## src/rtl/and_gate_sync_if.sv

```systemverilog
// Operand/result bundle for and_gate_sync: the master drives operands and controls,
// the slave (the AND unit) drives the combinational and registered results.
interface and_gate_sync_if #(
  parameter int WIDTH = 1,
  parameter int CNT_W = 16
);
  // Handshake: in_valid qualifies a and b for the current edge. There is no ready,
  // so every valid operation is accepted. out_valid pulses once per accepted operation,
  // one edge later, and y_q/all_ones/any_one are meaningful while it is high.
  logic [WIDTH-1:0] a;
  logic [WIDTH-1:0] b;
  logic             in_valid;
  logic             clr;
  logic [WIDTH-1:0] y;
  logic [WIDTH-1:0] y_q;
  logic             out_valid;
  logic             all_ones;
  logic             any_one;
  logic [3:0]       cov;
  logic             cov_full;
  logic [CNT_W-1:0] op_count;

  modport master (
    output a, b, in_valid, clr,
    input  y, y_q, out_valid, all_ones, any_one, cov, cov_full, op_count
  );

  modport slave (
    input  a, b, in_valid, clr,
    output y, y_q, out_valid, all_ones, any_one, cov, cov_full, op_count
  );
endinterface

```

## src/rtl/and_gate_sync.sv

```systemverilog
// Bitwise AND unit with a combinational result, a registered result qualified by
// out_valid, reduction flags, a lane-0 truth-table coverage bitmap and a saturating op counter.
module and_gate_sync #(
  parameter int WIDTH = 1,
  parameter int CNT_W = 16
) (
  input  logic          clk,
  input  logic          rst_n,
  and_gate_sync_if.slave bus
);
  localparam logic [CNT_W-1:0] CNT_MAX = {CNT_W{1'b1}};
  localparam logic [CNT_W-1:0] CNT_ONE = 1;

  logic [WIDTH-1:0] and_res;
  logic [1:0]       lane0;

  logic [WIDTH-1:0] y_q_q, y_q_d;
  logic             out_valid_q, out_valid_d;
  logic             all_ones_q, all_ones_d;
  logic             any_one_q, any_one_d;
  logic [3:0]       cov_q, cov_d;
  logic [CNT_W-1:0] op_count_q, op_count_d;

  assign and_res = bus.a & bus.b;
  assign lane0   = {bus.a[0], bus.b[0]};

  // Capture path: result registers hold when no operation is offered.
  always_comb begin
    y_q_d       = y_q_q;
    all_ones_d  = all_ones_q;
    any_one_d   = any_one_q;
    out_valid_d = bus.in_valid;
    if (bus.in_valid) begin
      y_q_d      = and_res;
      all_ones_d = &and_res;
      any_one_d  = |and_res;
    end
  end

  // clr wins over in_valid here only; the capture path above ignores clr.
  always_comb begin
    cov_d      = cov_q;
    op_count_d = op_count_q;
    if (bus.clr) begin
      cov_d      = 4'b0000;
      op_count_d = '0;
    end else if (bus.in_valid) begin
      cov_d[lane0] = 1'b1;
      if (op_count_q != CNT_MAX) begin
        op_count_d = op_count_q + CNT_ONE;
      end
    end
  end

  always_ff @(posedge clk) begin
    if (!rst_n) begin
      y_q_q       <= '0;
      out_valid_q <= 1'b0;
      all_ones_q  <= 1'b0;
      any_one_q   <= 1'b0;
      cov_q       <= 4'b0000;
      op_count_q  <= '0;
    end else begin
      y_q_q       <= y_q_d;
      out_valid_q <= out_valid_d;
      all_ones_q  <= all_ones_d;
      any_one_q   <= any_one_d;
      cov_q       <= cov_d;
      op_count_q  <= op_count_d;
    end
  end

  assign bus.y         = and_res;
  assign bus.y_q       = y_q_q;
  assign bus.out_valid = out_valid_q;
  assign bus.all_ones  = all_ones_q;
  assign bus.any_one   = any_one_q;
  assign bus.cov       = cov_q;
  assign bus.cov_full  = (cov_q == 4'b1111);
  assign bus.op_count  = op_count_q;
endmodule

```

## src/flat_wrapper.sv

```systemverilog
// flat-port wrapper written by rule: the top's interface ports become plain ports
module and_gate_sync_flat 
#(
  parameter int WIDTH = 1,
  parameter int CNT_W = 16
)
  (clk, rst_n, bus_a, bus_b, bus_in_valid, bus_clr, bus_y, bus_y_q, bus_out_valid, bus_all_ones, bus_any_one, bus_cov, bus_cov_full, bus_op_count);
  and_gate_sync_if #(.WIDTH(WIDTH), .CNT_W(CNT_W)) bus_i ();
  input  logic clk;
  input  logic rst_n;
  input wire logic [$bits(bus_i.a)-1:0] bus_a;
  input wire logic [$bits(bus_i.b)-1:0] bus_b;
  input wire logic [$bits(bus_i.in_valid)-1:0] bus_in_valid;
  input wire logic [$bits(bus_i.clr)-1:0] bus_clr;
  output wire logic [$bits(bus_i.y)-1:0] bus_y;
  output wire logic [$bits(bus_i.y_q)-1:0] bus_y_q;
  output wire logic [$bits(bus_i.out_valid)-1:0] bus_out_valid;
  output wire logic [$bits(bus_i.all_ones)-1:0] bus_all_ones;
  output wire logic [$bits(bus_i.any_one)-1:0] bus_any_one;
  output wire logic [$bits(bus_i.cov)-1:0] bus_cov;
  output wire logic [$bits(bus_i.cov_full)-1:0] bus_cov_full;
  output wire logic [$bits(bus_i.op_count)-1:0] bus_op_count;
  assign bus_i.a = bus_a;
  assign bus_i.b = bus_b;
  assign bus_i.in_valid = bus_in_valid;
  assign bus_i.clr = bus_clr;
  assign bus_y = bus_i.y;
  assign bus_y_q = bus_i.y_q;
  assign bus_out_valid = bus_i.out_valid;
  assign bus_all_ones = bus_i.all_ones;
  assign bus_any_one = bus_i.any_one;
  assign bus_cov = bus_i.cov;
  assign bus_cov_full = bus_i.cov_full;
  assign bus_op_count = bus_i.op_count;
  and_gate_sync #(.WIDTH(WIDTH), .CNT_W(CNT_W)) u_core (.clk(clk), .rst_n(rst_n), .bus(bus_i));
endmodule
```

## config.mk

```make
export PLATFORM = ihp-sg13g2
export DESIGN_NAME = and_gate_sync_flat
export DESIGN_NICKNAME = d
export VERILOG_FILES = /design/src/rtl/and_gate_sync_if.sv /design/src/rtl/and_gate_sync.sv /design/src/flat_wrapper.sv
export SDC_FILE = /design/constraint.sdc
export NUM_CORES = 1
export LEC_CHECK = 0
export BUFFER_PORTS_ARGS = -buffer_cell sg13g2_buf_2
export CAP_MARGIN = 20
export CELL_PAD_IN_SITES_DETAIL_PLACEMENT = 1
export CELL_PAD_IN_SITES_GLOBAL_PLACEMENT = 2
export CORE_ASPECT_RATIO = 1.1
export CORE_MARGIN = 25
export CORE_UTILIZATION = 36
export DETAILED_ROUTE_END_ITERATION = 16
export PLACE_DENSITY_LB_ADDON = 0.1
export SLEW_MARGIN = 10
export SYNTH_ARGS = -nofsm -noshare
export SYNTH_HDL_FRONTEND = slang
export SYNTH_SLANG_ARGS = --single-unit
```

## constraint.sdc

```tcl
create_clock -name clk -period 1.75 [get_ports clk]
set_clock_uncertainty 0.15 [all_clocks]
set_input_delay 0.175 -clock clk [delete_from_list [all_inputs] [get_ports clk]]
set_output_delay 0.175 -clock clk [all_outputs]
set_load 0.01 [all_outputs]
```

; Yosys cells after proc, flatten, opt, wreduce, memory -nomap -nowiden
; Index checks and enable logic that the tools add are counted.
[word_totals]
wordCells = 17
output_inout_bits = 26
regBits = 22
[op_classes]
n_lt_le_gt_ge = 2
addsub = 1
n_reduce_logical = 3
bitwise_logic = 3
mux = 2
n_eq_ne = 2
[ops]
columns = operator, count
row1 = "16-bit by 1-bit adder with 16-bit output, second input constant", 1
row2 = "16-bit != test, second input constant", 1
row3 = "4-bit == test, second input constant", 1
row4 = 4-bit bitwise OR, 1
row5 = "2-bit by 3-bit < comparator with 1-bit output, second input constant", 1
row6 = 1-bit demux with 2-bit select, 1
row7 = "2-bit by 1-bit greater-or-equal comparator with 1-bit output, second input constant", 1
row8 = 2-bit AND reduction, 1
row9 = 2-bit OR reduction, 1
row10 = 1-bit bitwise AND, 1
row11 = 1-bit logical AND, 1
row12 = 1-bit 2-to-1 mux, 1
row13 = 1-bit NOT, 1

; Logic depth before layout (Yosys ltp)
; Gate-level depths: netlist of the first run.
[depth]
ltp_word = 5
ltp_mapped = 4
ltp_nobuf = 4

; Worst setup path before layout of the first run
; Ideal clock, no wire load.
[synth_timing]
kind = register to register
startpoint = register u_core.op_count_q[4], in the netlist u_core.bus.op_count[4]
endpoint = register u_core.op_count_q[0], in the netlist u_core.bus.op_count[0]
period_less_slack_ns = 1.226
path_stages_with_launch = 5
slack_ns = 0.524
required_ns = 1.474
arrival_time_ns = 0.950
cell_sequence = dfrbpq_1 nand4_1 nor4_2 nand4_1 a21oi_1
[synth_between]
elab_chain_cells = 2
[synth_rtl]
columns = element, line
row1 = from (decl), and_gate_sync.sv:22  ; logic [CNT_W-1:0] op_count_q, op_count_d;
row2 = from (signal assigned), and_gate_sync.sv:69  ; op_count_q <= op_count_d;
row3 = 16-bit != test, and_gate_sync.sv:49  ; if (op_count_q != CNT_MAX) begin
row4 = 2-bit AND reduction (no line), -
; Every way passes these cells.
; A chain may end at the register's enable or synchronous reset.

; Final worst setup path of the first run
; Same ends and word-level chain as after synthesis.

==> results.tsv, run 1 <==
metric	value	unit
outcome	complete, no violations	
Hold WC Path Type	input pin to register	
final worst path period share	0.8608	
Synth area leader	dfrbpq_1	
number of antenna violations at the first check in global routing	0	
final worst setup slack	0.2436	ns
Top FF cell, synth	dfrbpq_1	
Die Height	127.8	um
sw frac	0.1464	
Pint	0.8057	mW
global-route usage over all layers	0.04284	
Yosys top cell area share	0.5435	
via count	996	
Setup WS pre-CTS	0.2585	ns
NumNets Final	186	
PortBufs	31	
Core ar.	5298	um^2
count of cell types in the netlist	23	
row count	20	
Metal4 routed WL	25	um
RSZ-0062 raised after global routing	false	
Fin. Hold Viols	0	
first-pass GRT wire length	7113	um
pwr/cell area	376.5	nW/um^2
critical path's slowest cell	nor4_2	
worst-path maximum fanout	7	
grt ovf	0	
most common cell in the synthesized netlist	dfrbpq_1	
YS warnings	1	
crit start category	register	
share of cells above drive strength 1	0.2111	
worst path required time	1.65	ns
# Post-CTS Setup Buffers	0	
leak pwr	166.2	nW
TritonCTS Buffers	5	
vias per cell	5.533	
Initial Utilization	0.3743	
drt total wl	4443	um
pin count of the biggest net entering global routing	8	
Skew-Pair Late Insertion Delay	0.19	ns
Largest delay share family, worst path	simple AND/OR/NAND/NOR gates	
setup TNS	0	ns
hold_buf cts	0	
number of well taps	0	
ANT cells	0	
Worst Path Arrival	1.41	ns
Yosys reg bits	22	
Avg Inst Size Synth	16.53	um^2
routed length on Metal3	1842	um
part of the power in registers	0.728	
Tmin final	1.506	ns
Max VDD drop	2.927	mV
Final setup viols	0	
MaxCap Viol Count	0	
clock slew at reported path FFs	0.04	ns
clock root buffer	buf_4	
die footprint	15440	um^2
First-pass DRT Iterations	4	
maximum clock path buffer count	2	
number of global-route vias before repair	1053	
Comb pwr share	0.037	
Seq/Total Area, Yosys	0.5435	
NetSw	0.1382	mW
Post-synth top cells	dfrbpq_1 (22), a21oi_1 (17), nor2_1 (10), o21ai_1 (10), inv_1 (9)	
Worst path most repeated cell	nand4_1	
post_cts resized	0	
CTS H-tree depth	2	
Detail Placement HPWL	3634	um
CP max stage delay	0.31	ns
fmax	663.8	MHz
WL per Instance	24.68	um
DRC errors left	0	
TritonCTS clock tree	done	
Critical path buffers and inverters	0	
max-fanout violation count	0	
initial drt markers	27	
synthesized area	1983	um^2
GP Congestion	0.4882	
max-slew violation count	0	
worst-path cell chain	nand4_1, nor4_2, nand4_1, a21oi_1	
Die Wd	120.8	um
Crit Path Category	register to register	
DRT Metal2 WL	2575	um
slew margin rel.	0.8782	
clock sink count	22	
num ports	32	
flop2flop setup slack	0.24	ns
Final ANT Viol Nets	0	
Layout area overhead	26.44	%
clock share of power	0.236	
post-synthesis cell count	120	
Area contributors post-synth	dfrbpq_1 (54%), a21oi_1 (7.8%), o21ai_1 (4.6%)	
CP endpoint kind	register	
Worst Tran Pin Value	0.3054	ns
-- area by class of cell --
type | count | area, um^2
fill | 388 | 2791
sequential | 22 | 1078
multi-input combinational | 85 | 827.4
timing repair buffer | 35 | 310.3
tie | 22 | 159.7
clock buffer | 5 | 72.58
inverter | 9 | 48.99
clock inverter | 2 | 10.89
-- per-stage QoR --
| step | hold WS (ns) | util | total power [mW] | area, um^2 | std cells |
|---|---|---|---|---|---|
| 3_5_place_dp | 0.1574 | 0.4575 | 0.7307 | 2424 | 173 |
| 2_1_floorplan | 0.1115 | - | 0.7127 | 2136 | 141 |
| 5_1_grt | 0.001908 | 0.4733 | 0.9819 | 2508 | 180 |
| 6_report | 0.01165 | 0.4733 | 0.9441 | 2508 | 180 |
| 3_3_place_gp | 0.1410 | 0.4575 | 0.7299 | 2424 | 173 |
| 4_1_cts | 0.002017 | 0.4733 | 0.9568 | 2508 | 180 |
-- path summary, 6_finish.rpt --
kind                                              end  cells after the start                                 from
hold reg to reg        u_core.bus.cov[2]$_SDFFE_PP0P_                      2       u_core.bus.cov[2]$_SDFFE_PP0P_
setup / recovery  u_core.bus.op_count[0]$_SDFFE_PP0P_                      4  u_core.bus.op_count[4]$_SDFFE_PP0P_
setup reg to reg  u_core.bus.op_count[0]$_SDFFE_PP0P_                      4  u_core.bus.op_count[4]$_SDFFE_PP0P_
hold / removal        u_core.bus.out_valid$_SDFF_PN0_                      2                                rst_n
-- flip-flops by register name, summed over array words and instances, names as in the netlist --
register and count:
u_core.bus.cov 4, u_core.bus.y_q 1, u_core.bus.op_count 16, u_core.bus.out_valid 1
-- placed cells by master (no fill, tap or decap) --
master,netlist,layout
a21o_1,1,1
nor3_1,2,2
or2_1,2,2
a221oi_1,2,2
buf_4,0,5
a21oi_1,17,17
buf_1,3,4
and4_1,3,3
and3_1,3,3
buf_2,0,31
nor2_1,10,10
or3_2,1,1
inv_1,9,11
nor4_2,1,1
tiehi,1,22
o21ai_1,10,10
nor4_1,2,2
or3_1,2,2
and2_1,5,5
dfrbpq_1,22,22
nand2b_1,2,2
nand3_1,7,7
nor2b_1,3,3
nand2_1,5,5
nand4_1,7,7
-- worst register-to-register path: stages (launching register included) --
cell	delay (ns)
dfrbpq_1	0.24
nand4_1	0.24
nor4_2	0.31
nand4_1	0.28
a21oi_1	0.14
-- power groups by stage --
stage	Combinational, mW	Sequential (mW)	Clock [mW]
2_1_floorplan	0.0162	0.696	0
3_3_place_gp	0.0343	0.696	0
4_1_cts	0.0348	0.687	0.235
5_1_grt	0.0397	0.686	0.256
6_report	0.0346	0.687	0.222
3_5_place_dp	0.0347	0.696	0
-- metal layers --
layer,GRT usage,share of wire
Metal5,0,0
Metal4,0,0.0056
Metal3,0.06269,0.41
Metal2,0.1149,0.58
-- cells by family (layout without fill, tap and decap cells) --
logic type | after synthesis | count (layout) | synth area share
AO/OA/AOI/OAI | 30 | 30 | 0.1446
buffers and inverters | 12 | 51 | 0.03568
AND/OR/NAND/NOR | 55 | 55 | 0.2726
other | 1 | 22 | 0.003660
flip-flops | 22 | 22 | 0.5435
(Power assumes the default switching activity.)
==> run 2, diff against run 1 <==
- BUFFER_PORTS_ARGS: -buffer_cell sg13g2_buf_2 -> -buffer_cell sg13g2_buf_4
- CAP_MARGIN: 20 -> unset
- REMOVE_ABC_BUFFERS: unset -> 1
==> results.tsv, run 2 (synthesis gave the netlist of run 1 again) <==
metric	value	unit
# Post-CTS Setup Buffers	0	
number of flip-flops under the largest register name	16	
Worst Path Arrival	1.39	ns
setup TNS	0	ns
Skew-Pair Late Insertion Delay	0.19	ns
Critical path buffers and inverters	0	
DRC errors left	0	
drt total wl	4422	um
hold_buf cts	1	
worst-path maximum fanout	7	
Worst path most repeated cell	nand4_1	
GP Congestion	0.4891	
vias per cell	5.606	
worst path required time	1.66	ns
Layout fillers	378	
num ports	32	
Crit Path Category	register to register	
post_cts resized	0	
initial drt markers	54	
fin cells	180	
slew margin rel.	0.8709	
pin count of the biggest net entering global routing	9	
Crit path depth	4	
First-pass DRT Iterations	4	
Metal3 Use GR	0.06222	
number of well taps	0	
Tmin final	1.475	ns
CP endpoint kind	register	
commonest non-fill, non-tap cells in the layout	buf_4 (36), dfrbpq_1 (22), tiehi (22)	
first-pass GRT wire length	7084	um
Worst Tran Pin Value	0.3238	ns
Hold WC Path Type	input pin to register	
share of cells above drive strength 1	0.2167	
max-fanout violation count	0	
area taken by multi-input logic gates	827.4	um^2
GRT busiest layer	Metal2	
TritonCTS clock tree	done	
worst-path cell chain	nand4_1, nor4_2, nand4_1, a21oi_1	
max-slew violation count	0	
CTS H-tree depth	2	
ANT cells	0	
global-route usage over all layers	0.04244	
worst r2r path cells	4	
RSZ-0062 raised after global routing	false	
MaxCap Viol Count	0	
Initial Utilization	0.3743	
Die Height	127.8	um
NumNets Final	186	
row count	20	
clock slew at reported path FFs	0.04	ns
pwr/cell area	355.5	nW/um^2
Die Wd	120.8	um
Max VDD drop	1.958	mV
clock sink count	22	
critical path's slowest cell	nor4_2	
GR Util Metal4	0	
register area	1078	um^2
final worst path period share	0.8426	
Fin. Hold Viols	0	
CP max stage delay	0.30	ns
Final ANT Viol Nets	0	
number of antenna violations at the first check in global routing	0	
Cells on Worst Hold Path	3	
GR Layer Usage Metal2	0.1137	
Final Hold Slack	0.02871	ns
Largest delay share family, worst path	simple AND/OR/NAND/NOR gates	
number of global-route vias before repair	1076	
outcome	complete, no violations	
maximum clock path buffer count	2	
PortBufs	31	
TritonCTS Buffers	5	
commonest non-fill, non-tap cell in the layout	buf_4	
Final setup viols	0	
Detail Placement HPWL	3589	um
via count	1009	
WL per Instance	24.57	um
clock root buffer	buf_4	
Inst Count DP	172	
crit start category	register	
die footprint	15440	um^2
grt ovf	0	
Layout area overhead	35.50	%
leak pwr	158.1	nW
Core ar.	5298	um^2
fmax	678.2	MHz
## run 2: changes by cell type in the layout (fill, tap and decap cells not counted), sizes merged
cell         delta
buf             -1
dlygate4sd3     +1
## run 2: tightest hold or removal path, cell delays in order
cell	delay [ns]
buf_4	0.06
a21oi_1	0.07
nor2_1	0.03
## run 2: worst paths after layout
path / endpoint / slack [ns] / start
worst max-delay path: u_core.bus.op_count[1]$_SDFFE_PP0P_ / 0.28 / u_core.bus.op_count[4]$_SDFFE_PP0P_
worst min-delay path: u_core.bus.cov[1]$_SDFFE_PP0P_ / 0.03 / bus_b
worst max register to register: u_core.bus.op_count[1]$_SDFFE_PP0P_ / 0.28 / u_core.bus.op_count[4]$_SDFFE_PP0P_
worst min register to register: u_core.bus.cov[0]$_SDFFE_PP0P_ / 0.16 / u_core.bus.cov[0]$_SDFFE_PP0P_
## run 2: through the flow
| stage | worst slack, ns | power, mW | util | instance area [um^2] |
|---|---|---|---|---|
| global placement | 0.3429 | 0.7352 | 0.4884 | 2587 |
| detailed placement | 0.2957 | 0.7362 | 0.4884 | 2587 |
| CTS | 0.2805 | 0.9647 | 0.5072 | 2687 |
| floorplan | 0.5239 | 0.7117 | - | 2114 |
| global route | 0.1573 | 0.9903 | 0.5072 | 2687 |
| finish | 0.2754 | 0.9554 | 0.5072 | 2687 |
## run 2: final cells by class
type,count,share of cell area
Tie cell,22,0.05942
Inverter,9,0.01823
Multi-Input combinational cell,85,0.3079
Clock buffer,5,0.02701
Timing Repair Buffer,35,0.1823
Clock inverter,2,0.004051
Sequential cell,22,0.4011
## run 2: layer usage
metal | up-vias | wire [um] | share of wire
Metal2 | 454 | 2632 | 0.60
Metal1 | 542 | - | -
Metal4 | 0 | 44 | 0.010
Metal5 | - | 0 | 0
Metal3 | 13 | 1746 | 0.39
## run 2: report_power, final
| group | switching (mW) | internal, mW |
|---|---|---|
| logic | 0.0220 | 0.0195 |
| clock network | 0.118 | 0.109 |
| registers | 0.00286 | 0.684 |
| total | 0.143 | 0.812 |
